File: src/rtl/mem_arbiter_if.sv
// rtl/mem_arbiter_if.sv - requester, memory and status signal bundle for mem_arbiter
interface mem_arbiter_if #(
   parameter int AW = 16,
   parameter int DW = 16
);
   // port 0 (processor core)
   logic          p0_req;
   logic          p0_we;
   logic          p0_lock;
   logic [AW-1:0] p0_addr;
   logic [DW-1:0] p0_wdata;
   logic          p0_ack;
   logic [DW-1:0] p0_rdata;

   // port 1 (loader / debug master)
   logic          p1_req;
   logic          p1_we;
   logic          p1_lock;
   logic [AW-1:0] p1_addr;
   logic [DW-1:0] p1_wdata;
   logic          p1_ack;
   logic [DW-1:0] p1_rdata;

   // single-port synchronous RAM
   logic          mem_en;
   logic          mem_we;
   logic [AW-1:0] mem_addr;
   logic [DW-1:0] mem_wdata;
   logic [DW-1:0] mem_rdata;

   // status
   logic          busy;
   logic          owner;

   // arbiter side
   modport slave (
      input  p0_req, p0_we, p0_lock, p0_addr, p0_wdata,
      input  p1_req, p1_we, p1_lock, p1_addr, p1_wdata,
      input  mem_rdata,
      output p0_ack, p0_rdata, p1_ack, p1_rdata,
      output mem_en, mem_we, mem_addr, mem_wdata,
      output busy, owner
   );

   // requesters and memory side
   modport master (
      output p0_req, p0_we, p0_lock, p0_addr, p0_wdata,
      output p1_req, p1_we, p1_lock, p1_addr, p1_wdata,
      output mem_rdata,
      input  p0_ack, p0_rdata, p1_ack, p1_rdata,
      input  mem_en, mem_we, mem_addr, mem_wdata,
      input  busy, owner
   );
endinterface

File: src/rtl/mem_arbiter.sv
// rtl/mem_arbiter.sv - two-port round-robin arbiter with bounded lock in front of a 1-cycle-latency RAM
module mem_arbiter #(
   parameter int AW       = 16,
   parameter int DW       = 16,
   parameter int MAX_LOCK = 8
) (
   input  logic         clk,
   input  logic         reset,
   mem_arbiter_if.slave bus
);

   localparam int LCW = $clog2(MAX_LOCK + 1);

   typedef enum logic [1:0] {
      IDLE  = 2'd0,
      ISSUE = 2'd1,
      RESP  = 2'd2
   } state_t;

   state_t          state, state_d;
   logic            owner_q, owner_d;
   logic            lock_flag_q, lock_flag_d;   // winner's lock input at its last grant
   logic [LCW-1:0]  lock_cnt_q, lock_cnt_d;
   logic            we_q, we_d;                 // latched direction, survives past ISSUE
   logic            mem_en_q, mem_en_d;
   logic            mem_we_q, mem_we_d;
   logic [AW-1:0]   addr_q, addr_d;
   logic [DW-1:0]   wdata_q, wdata_d;
   logic            ack0_q, ack0_d;
   logic            ack1_q, ack1_d;
   logic [DW-1:0]   rdata0_q, rdata0_d;
   logic [DW-1:0]   rdata1_q, rdata1_d;
   logic            busy_q, busy_d;

   logic            elig0, elig1;
   logic            lock_win;
   logic            winner;

   // Eligibility (a req seen during its own ack cycle is stale) and winner pick
   always_comb begin
      elig0    = bus.p0_req && !ack0_q;
      elig1    = bus.p1_req && !ack1_q;
      lock_win = lock_flag_q && (lock_cnt_q < LCW'(MAX_LOCK)) &&
                 (owner_q ? elig1 : elig0);
      if (lock_win) begin
         winner = owner_q;
      end else if (elig0 && elig1) begin
         winner = !owner_q;
      end else begin
         winner = elig1;
      end
   end

   // Next-state and registered-output values
   always_comb begin
      state_d     = state;
      owner_d     = owner_q;
      lock_flag_d = lock_flag_q;
      lock_cnt_d  = lock_cnt_q;
      we_d        = we_q;
      mem_en_d    = 1'b0;
      mem_we_d    = 1'b0;
      addr_d      = addr_q;
      wdata_d     = wdata_q;
      ack0_d      = 1'b0;
      ack1_d      = 1'b0;
      rdata0_d    = rdata0_q;
      rdata1_d    = rdata1_q;

      case (state)
         IDLE: begin
            if (elig0 || elig1) begin
               owner_d     = winner;
               lock_flag_d = winner ? bus.p1_lock : bus.p0_lock;
               lock_cnt_d  = lock_win ? (lock_cnt_q + LCW'(1)) : '0;
               we_d        = winner ? bus.p1_we    : bus.p0_we;
               addr_d      = winner ? bus.p1_addr  : bus.p0_addr;
               wdata_d     = winner ? bus.p1_wdata : bus.p0_wdata;
               mem_en_d    = 1'b1;
               mem_we_d    = winner ? bus.p1_we    : bus.p0_we;
               state_d     = ISSUE;
            end
         end
         ISSUE: begin
            state_d = RESP;
         end
         RESP: begin
            if (!we_q) begin
               if (owner_q) begin
                  rdata1_d = bus.mem_rdata;
               end else begin
                  rdata0_d = bus.mem_rdata;
               end
            end
            if (owner_q) begin
               ack1_d = 1'b1;
            end else begin
               ack0_d = 1'b1;
            end
            state_d = IDLE;
         end
         default: begin
            state_d = IDLE;
         end
      endcase

      busy_d = (state_d != IDLE);
   end

   // State and output registers; owner resets to 1 so port 0 wins the first tie
   always_ff @(posedge clk) begin
      if (reset) begin
         state       <= IDLE;
         owner_q     <= 1'b1;
         lock_flag_q <= 1'b0;
         lock_cnt_q  <= '0;
         we_q        <= 1'b0;
         mem_en_q    <= 1'b0;
         mem_we_q    <= 1'b0;
         addr_q      <= '0;
         wdata_q     <= '0;
         ack0_q      <= 1'b0;
         ack1_q      <= 1'b0;
         rdata0_q    <= '0;
         rdata1_q    <= '0;
         busy_q      <= 1'b0;
      end else begin
         state       <= state_d;
         owner_q     <= owner_d;
         lock_flag_q <= lock_flag_d;
         lock_cnt_q  <= lock_cnt_d;
         we_q        <= we_d;
         mem_en_q    <= mem_en_d;
         mem_we_q    <= mem_we_d;
         addr_q      <= addr_d;
         wdata_q     <= wdata_d;
         ack0_q      <= ack0_d;
         ack1_q      <= ack1_d;
         rdata0_q    <= rdata0_d;
         rdata1_q    <= rdata1_d;
         busy_q      <= busy_d;
      end
   end

   assign bus.p0_ack    = ack0_q;
   assign bus.p1_ack    = ack1_q;
   assign bus.p0_rdata  = rdata0_q;
   assign bus.p1_rdata  = rdata1_q;
   assign bus.mem_en    = mem_en_q;
   assign bus.mem_we    = mem_we_q;
   assign bus.mem_addr  = addr_q;
   assign bus.mem_wdata = wdata_q;
   assign bus.busy      = busy_q;
   assign bus.owner     = owner_q;

endmodule
File: src/flat_wrapper.sv
// flat-port wrapper written by rule: the top's interface ports become plain ports
module mem_arbiter_flat 
#(
   parameter int AW       = 16,
   parameter int DW       = 16,
   parameter int MAX_LOCK = 8
)
  (clk, reset, bus_p0_req, bus_p0_we, bus_p0_lock, bus_p0_addr, bus_p0_wdata, bus_p1_req, bus_p1_we, bus_p1_lock, bus_p1_addr, bus_p1_wdata, bus_mem_rdata, bus_p0_ack, bus_p0_rdata, bus_p1_ack, bus_p1_rdata, bus_mem_en, bus_mem_we, bus_mem_addr, bus_mem_wdata, bus_busy, bus_owner);
  mem_arbiter_if #(.AW(AW), .DW(DW)) bus_i ();
  input  logic clk;
  input  logic reset;
  input wire logic [$bits(bus_i.p0_req)-1:0] bus_p0_req;
  input wire logic [$bits(bus_i.p0_we)-1:0] bus_p0_we;
  input wire logic [$bits(bus_i.p0_lock)-1:0] bus_p0_lock;
  input wire logic [$bits(bus_i.p0_addr)-1:0] bus_p0_addr;
  input wire logic [$bits(bus_i.p0_wdata)-1:0] bus_p0_wdata;
  input wire logic [$bits(bus_i.p1_req)-1:0] bus_p1_req;
  input wire logic [$bits(bus_i.p1_we)-1:0] bus_p1_we;
  input wire logic [$bits(bus_i.p1_lock)-1:0] bus_p1_lock;
  input wire logic [$bits(bus_i.p1_addr)-1:0] bus_p1_addr;
  input wire logic [$bits(bus_i.p1_wdata)-1:0] bus_p1_wdata;
  input wire logic [$bits(bus_i.mem_rdata)-1:0] bus_mem_rdata;
  output wire logic [$bits(bus_i.p0_ack)-1:0] bus_p0_ack;
  output wire logic [$bits(bus_i.p0_rdata)-1:0] bus_p0_rdata;
  output wire logic [$bits(bus_i.p1_ack)-1:0] bus_p1_ack;
  output wire logic [$bits(bus_i.p1_rdata)-1:0] bus_p1_rdata;
  output wire logic [$bits(bus_i.mem_en)-1:0] bus_mem_en;
  output wire logic [$bits(bus_i.mem_we)-1:0] bus_mem_we;
  output wire logic [$bits(bus_i.mem_addr)-1:0] bus_mem_addr;
  output wire logic [$bits(bus_i.mem_wdata)-1:0] bus_mem_wdata;
  output wire logic [$bits(bus_i.busy)-1:0] bus_busy;
  output wire logic [$bits(bus_i.owner)-1:0] bus_owner;
  assign bus_i.p0_req = bus_p0_req;
  assign bus_i.p0_we = bus_p0_we;
  assign bus_i.p0_lock = bus_p0_lock;
  assign bus_i.p0_addr = bus_p0_addr;
  assign bus_i.p0_wdata = bus_p0_wdata;
  assign bus_i.p1_req = bus_p1_req;
  assign bus_i.p1_we = bus_p1_we;
  assign bus_i.p1_lock = bus_p1_lock;
  assign bus_i.p1_addr = bus_p1_addr;
  assign bus_i.p1_wdata = bus_p1_wdata;
  assign bus_i.mem_rdata = bus_mem_rdata;
  assign bus_p0_ack = bus_i.p0_ack;
  assign bus_p0_rdata = bus_i.p0_rdata;
  assign bus_p1_ack = bus_i.p1_ack;
  assign bus_p1_rdata = bus_i.p1_rdata;
  assign bus_mem_en = bus_i.mem_en;
  assign bus_mem_we = bus_i.mem_we;
  assign bus_mem_addr = bus_i.mem_addr;
  assign bus_mem_wdata = bus_i.mem_wdata;
  assign bus_busy = bus_i.busy;
  assign bus_owner = bus_i.owner;
  mem_arbiter #(.AW(AW), .DW(DW), .MAX_LOCK(MAX_LOCK)) u_core (.clk(clk), .reset(reset), .bus(bus_i));
endmodule
File: config.mk
export PLATFORM = asap7
export DESIGN_NAME = mem_arbiter_flat
export DESIGN_NICKNAME = d
export VERILOG_FILES = /design/src/rtl/mem_arbiter_if.sv /design/src/rtl/mem_arbiter.sv /design/src/flat_wrapper.sv
export SDC_FILE = /design/constraint.sdc
export NUM_CORES = 1
export LEC_CHECK = 0
export ABC_CLOCK_PERIOD_IN_PS = 560
export BUFFER_PORTS_ARGS = -buffer_cell BUFx4_ASAP7_75t_R
export CELL_PAD_IN_SITES_DETAIL_PLACEMENT = 2
export CELL_PAD_IN_SITES_GLOBAL_PLACEMENT = 2
export CORE_MARGIN = 1
export CORE_UTILIZATION = 33
export CORNER = TC
export CTS_CLUSTER_SIZE = 20
export DETAILED_ROUTE_END_ITERATION = 7
export MAX_ROUTING_LAYER = M5
export PLACE_DENSITY_LB_ADDON = 0.1
export SKIP_CTS_REPAIR_TIMING = 1
export SLEW_MARGIN = 10
export SYNTH_ARGS = -nofsm -noshare
export SYNTH_HDL_FRONTEND = slang
export SYNTH_SLANG_ARGS = --single-unit
File: constraint.sdc
# times in ps, capacitances in fF
create_clock -name clk -period 560 [get_ports clk]
set_clock_uncertainty 15 [all_clocks]
set_input_delay 112 -clock clk [delete_from_list [all_inputs] [get_ports clk]]
set_output_delay 112 -clock clk [all_outputs]
set_load 0.5 [all_outputs]
=== Yosys cells after proc, flatten, opt, wreduce, memory -nomap -nowiden ===
Index checks and enable logic that the tools add are counted.

* Input port bits: 88
* Word-level logic and storage cells: 53
* Output and inout bits: 70
* Register bits: 78

* Bitwise gates (word level): 5
* $add $sub $neg: 1
* Multiplexer cells: 13
* Order comparisons: 1
* Reductions and logical operators: 17
* Equal/unequal tests: 2

{| class="wikitable"
|+ Operator list
! operator !! number
|-
| 16-bit 2-to-1 mux || 2
|-
| 1-bit 2-to-1 mux || 8
|-
| 3-bit AND reduction || 2
|-
| 1-bit logical AND || 5
|-
| 1-bit NOT || 5
|-
| 4-bit by 1-bit adder with 4-bit output (second input constant) || 1
|-
| 4-bit less-than comparator (second input constant) || 1
|-
| 4-bit 2-to-1 mux || 1
|-
| 2-bit case mux with 2 select lines || 1
|-
| 2-bit OR reduction || 2
|-
| 1-bit logical NOT || 3
|-
| 3-bit OR reduction || 1
|-
| 2-bit by 1-bit == test with 1-bit output (second input constant) || 1
|-
| 2-bit == test (second input constant) || 1
|-
| 2-bit logical NOT || 1
|-
| 2-bit 2-to-1 mux || 1
|-
| 2-bit AND reduction || 1
|-
| 2-bit nonzero test || 1
|-
| 1-bit logical OR || 1
|}

=== Logic depth before layout (Yosys ltp) ===
* Word-level depth: 6
* Mapped depth: 7
* Depth with buffers taken out: 6

=== Worst setup path after synthesis ===
Ideal clock, no wire load.

* Kind: in2reg
* Start: in bus_p1_req
* End: reg u_core.addr_q[10] (netlist: u_core.bus.mem_addr[10])
* Path buffers: 2
* Arrival: 278.2 ps
* Cell stages on the path: 6
* Slack: 246.5 ps
* Setup time: 20.3 ps
* Required time: 524.7 ps
* Cell sequence: AND2x4 OA211x2 BUFx4f NOR2x2 BUFx2 AO221x2

* Cells in the longest elaborated chain, start to end: 5
* Elaborated cells on any way between the ends: 9
* Classes of those cells: 4 x mux; 5 x reduce/logical

{| class="wikitable"
|+ Ends and longest elaborated chain
! element !! RTL line !! RTL
|-
| start: declaration || flat_wrapper.sv:17 || <nowiki>input wire logic [$bits(bus_i.p1_req)-1:0] bus_p1_req;</nowiki>
|-
| 1-bit logical AND * || mem_arbiter.sv:42 || <nowiki>elig1 = bus.p1_req && !ack1_q;</nowiki>
|-
| 1-bit logical AND or 1-bit 2-to-1 mux (tied branches) || mem_arbiter.sv:47, mem_arbiter.sv:44 ||
|-
| 1-bit 2-to-1 mux or 1-bit logical AND (tied branches) || mem_arbiter.sv:47, mem_arbiter.sv:43 ||
|-
| 1-bit 2-to-1 mux || mem_arbiter.sv:45 || <nowiki>if (lock_win) begin</nowiki>
|-
| 16-bit 2-to-1 mux || mem_arbiter.sv:77 || <nowiki>addr_d = winner ? bus.p1_addr : bus.p0_addr;</nowiki>
|-
| end signal: assignment || mem_arbiter.sv:135 || <nowiki>addr_q <= addr_d;</nowiki>
|-
| end: declaration || mem_arbiter.sv:27 || <nowiki>logic [AW-1:0] addr_q, addr_d;</nowiki>
|}

Every way passes the cells marked *; elsewhere a longest branch is shown, timed or not.
A chain may end at the register's enable or synchronous reset.

=== Final worst setup path ===
* Start: reg u_core.owner_q (netlist: u_core.bus.owner)
* End: out bus_owner

{| class="wikitable"
|+ RTL lines
! element !! RTL line !! RTL
|-
| start: declaration || mem_arbiter.sv:21 || <nowiki>logic owner_q, owner_d;</nowiki>
|-
| start signal: assignment || mem_arbiter.sv:129 || <nowiki>owner_q <= owner_d;</nowiki>
|-
| end: declaration || flat_wrapper.sv:32 || <nowiki>output wire logic [$bits(bus_i.owner)-1:0] bus_owner;</nowiki>
|}

No word-level cell between the ends.

==> run summary <==
share of layout cells above drive strength 1 -> 43.8%
Seq cells post-synth -> 78
initial core utilization -> 33.9%
M2 wire length -> 531 microns
number of DRC markers in iteration 0 -> 131
Clock power frac -> 25.3%
Fmax -> 2550 MHz
Worst Path Buf+Inv -> 3
Worst Path Max Fanout -> 19
Sw Share -> 27.4%
Setup WS pre-CTS -> 125 ps
RSZ-0062 raised after global routing -> false
max layer used -> M5
synthesized area per cell -> 0.123 sq um
worst setup margin -> 168 ps
Worst Path Required -> 433 ps
Ports -> 158
area leader, netlist -> DFFHQNx1
status -> finished, final reports clean
Sum Neg Setup Slack -> 0 ps
Hold Violations, Final -> 0
Max Slew Vio Count -> 0
Most used DFF post-synth -> DFFHQNx1
placer congestion estimate -> 0.606
Syn Inst Count -> 434
CP endpoint kind -> output port
CTS root buf -> BUFx4
Crit path arrival time -> 265 ps
Gate power share -> 25.8%
First-pass DRT Iterations -> 4
CP Class -> reg2out
P per Cell Area -> 5460 nW/um^2
Clock Latency Late Sink -> 63 ps
final setup vio count -> 0
Final period util -> 70.0%
global-route wire length before repair -> 2150 microns
CP max stage delay -> 92 ps
Clock Pin Slew Worst Setup and Hold Paths -> 23 ps
Unique masters post-synth -> 26
relative slew slack -> 21.8%
final net count -> 659
Port Buf Inserts -> 157
largest net degree at the start of global routing -> 70
Psw -> 0.106 mW
drt via density -> 6.37
yosys warns -> 1
Routed WL -> 1400 microns
M4 wire length -> 146 microns
clock buffer depth -> 2
maxcap violations -> 0
Sink Count -> 78
CP startpoint kind -> register
Sequential Power Share -> 48.9%
core footprint -> 157 sq um
top cell type's share of synthesized area -> 42.7%
P_int -> 0.280 mW
die width -> 14.7 microns
synthesized net count -> 522
Area contributors post-synth -> DFFHQNx1 43%, INVx1 9.4%, AO221x2 8.7%, OA211x2 7.2%, AND4x1 6.9%
# DRC -> 0
synthesis-to-layout area growth -> 32.8%
top-count cell post-synth -> INVx1
htree depth -> 3
mapped cell area -> 53.3 sq um
CTS tree -> built
Final ANT Viol Nets -> 0
HP Class -> reg2reg
vias post-DR -> 4,258
sequential area share after synthesis -> 42.7%
vias in the first global route -> 4,486
peak supply drop -> 1.26 mV
Die H -> 14.7 microns
DR WL/cell -> 2.09 microns
critical path cell sequence -> INVx1 -> BUFx3 -> BUFx4
Post-synth ARST share -> 0%
dpl hpwl -> 1020 microns
Synth top cells by count -> 114 x INVx1, 78 x DFFHQNx1, 39 x NOR2x1, 37 x AO21x1, 36 x AND4x1
Slew @ Worst Pin -> 250 ps
Routed M3 length -> 630 microns
antenna cell count -> 0
CTS buffer count -> 9
min cycle time layout -> 392 ps
fin util -> 45.1%
leakage -> 68.7 nW
Overall Global Routing Usage -> 10.3%
GRT Residual Overflow -> 0
Crit-path slowest cell -> DFFHQNx1
die area -> 216 sq um
critical path's top delay family -> buffers and inverters
Hold WS -> 50.3 ps
placement row count -> 46
logic make-up (layout without fill, tap and decap cells):
family,Yosys count,after routing,share of synthesized area (%)
simple gates,96,96,17.2
compound gates,110,110,24.7
flops,78,78,42.7
buf+inv,150,292,15.4
layer usage:
| layer | vias up | GRT usage (%) |
|---|---|---|
| M7 | - | - |
| M6 | 0 | - |
| M5 | 0 | 3.90 |
| M4 | 88 | 4.21 |
| M3 | 231 | 15.3 |
| M2 | 2215 | 15.7 |
| M1 | 1724 | - |
flip-flops by register name, indices dropped and copies added, names as in the netlist:
name and count:
u_core.lock_cnt_q 4, u_core.bus.owner 1, u_core.state 2, u_core.bus.p1_ack 1, u_core.bus.mem_en 1, u_core.bus.mem_wdata 16, u_core.bus.p0_ack 1, u_core.bus.mem_we 1
u_core.bus.busy 1, u_core.bus.p1_rdata 16, u_core.lock_flag_q 1, u_core.we_q 1, u_core.bus.mem_addr 16, u_core.bus.p0_rdata 16
final cells by class:
type / instances / area [sq um]
Clock buffer: 13 / 1.30
Timing Repair Buffer: 161 / 16.4
Tap cell: 92 / 2.68
Multi-Input combinational cell: 206 / 22.4
Sequential cell: 78 / 22.7
Inverter: 115 / 5.07
Fill cell: 1072 / 86.2
Clock inverter: 3 / 0.219
power groups by stage:
| stage | sequential (mW) | clock (mW) | combinational, mW |
|---|---|---|---|
| after global placement | 0.196 | 0 | 0.0998 |
| final | 0.189 | 0.0975 | 0.0997 |
| after CTS | 0.189 | 0.100 | 0.101 |
| after global routing | 0.190 | 0.105 | 0.105 |
| after floorplan | 0.195 | 0 | 0.0621 |
| after detailed placement | 0.196 | 0 | 0.101 |
per-stage QoR:
step	area (sq um)	power (mW)	instances
2_1_floorplan	53.3	0.257	434
3_3_place_gp	69.2	0.296	652
3_5_place_dp	69.2	0.297	652
4_1_cts	70.7	0.390	668
5_1_grt	70.7	0.400	668
6_report	70.7	0.386	668
path summary, 6_finish.rpt:
path	start	endpoint	slack, ps	cells past startpoint
max reg2reg	u_core.bus.owner	u_core.bus.mem_wdata[3]	169	5
min	u_core.state[0]	u_core.bus.p0_ack	50	1
max	u_core.bus.owner	bus_owner	168	3
min reg2reg	u_core.state[0]	u_core.bus.p0_ack	50	1
placed cells by master, fill, tap and decap left out, drive strengths merged, types with 2 or more instances in the layout:
| cell type | n |
|---|---|
| AND3 | 8 |
| AND4 | 36 |
| OA211 | 33 |
| AND2 | 3 |
| OR3 | 2 |
| DFFHQN | 78 |
| BUF | 174 |
| AO21 | 37 |
| AO221 | 33 |
| INV | 118 |
| NOR2 | 40 |
| OA21 | 5 |
| NAND2 | 4 |
Note: power is estimated with default switching activity, not from simulation.
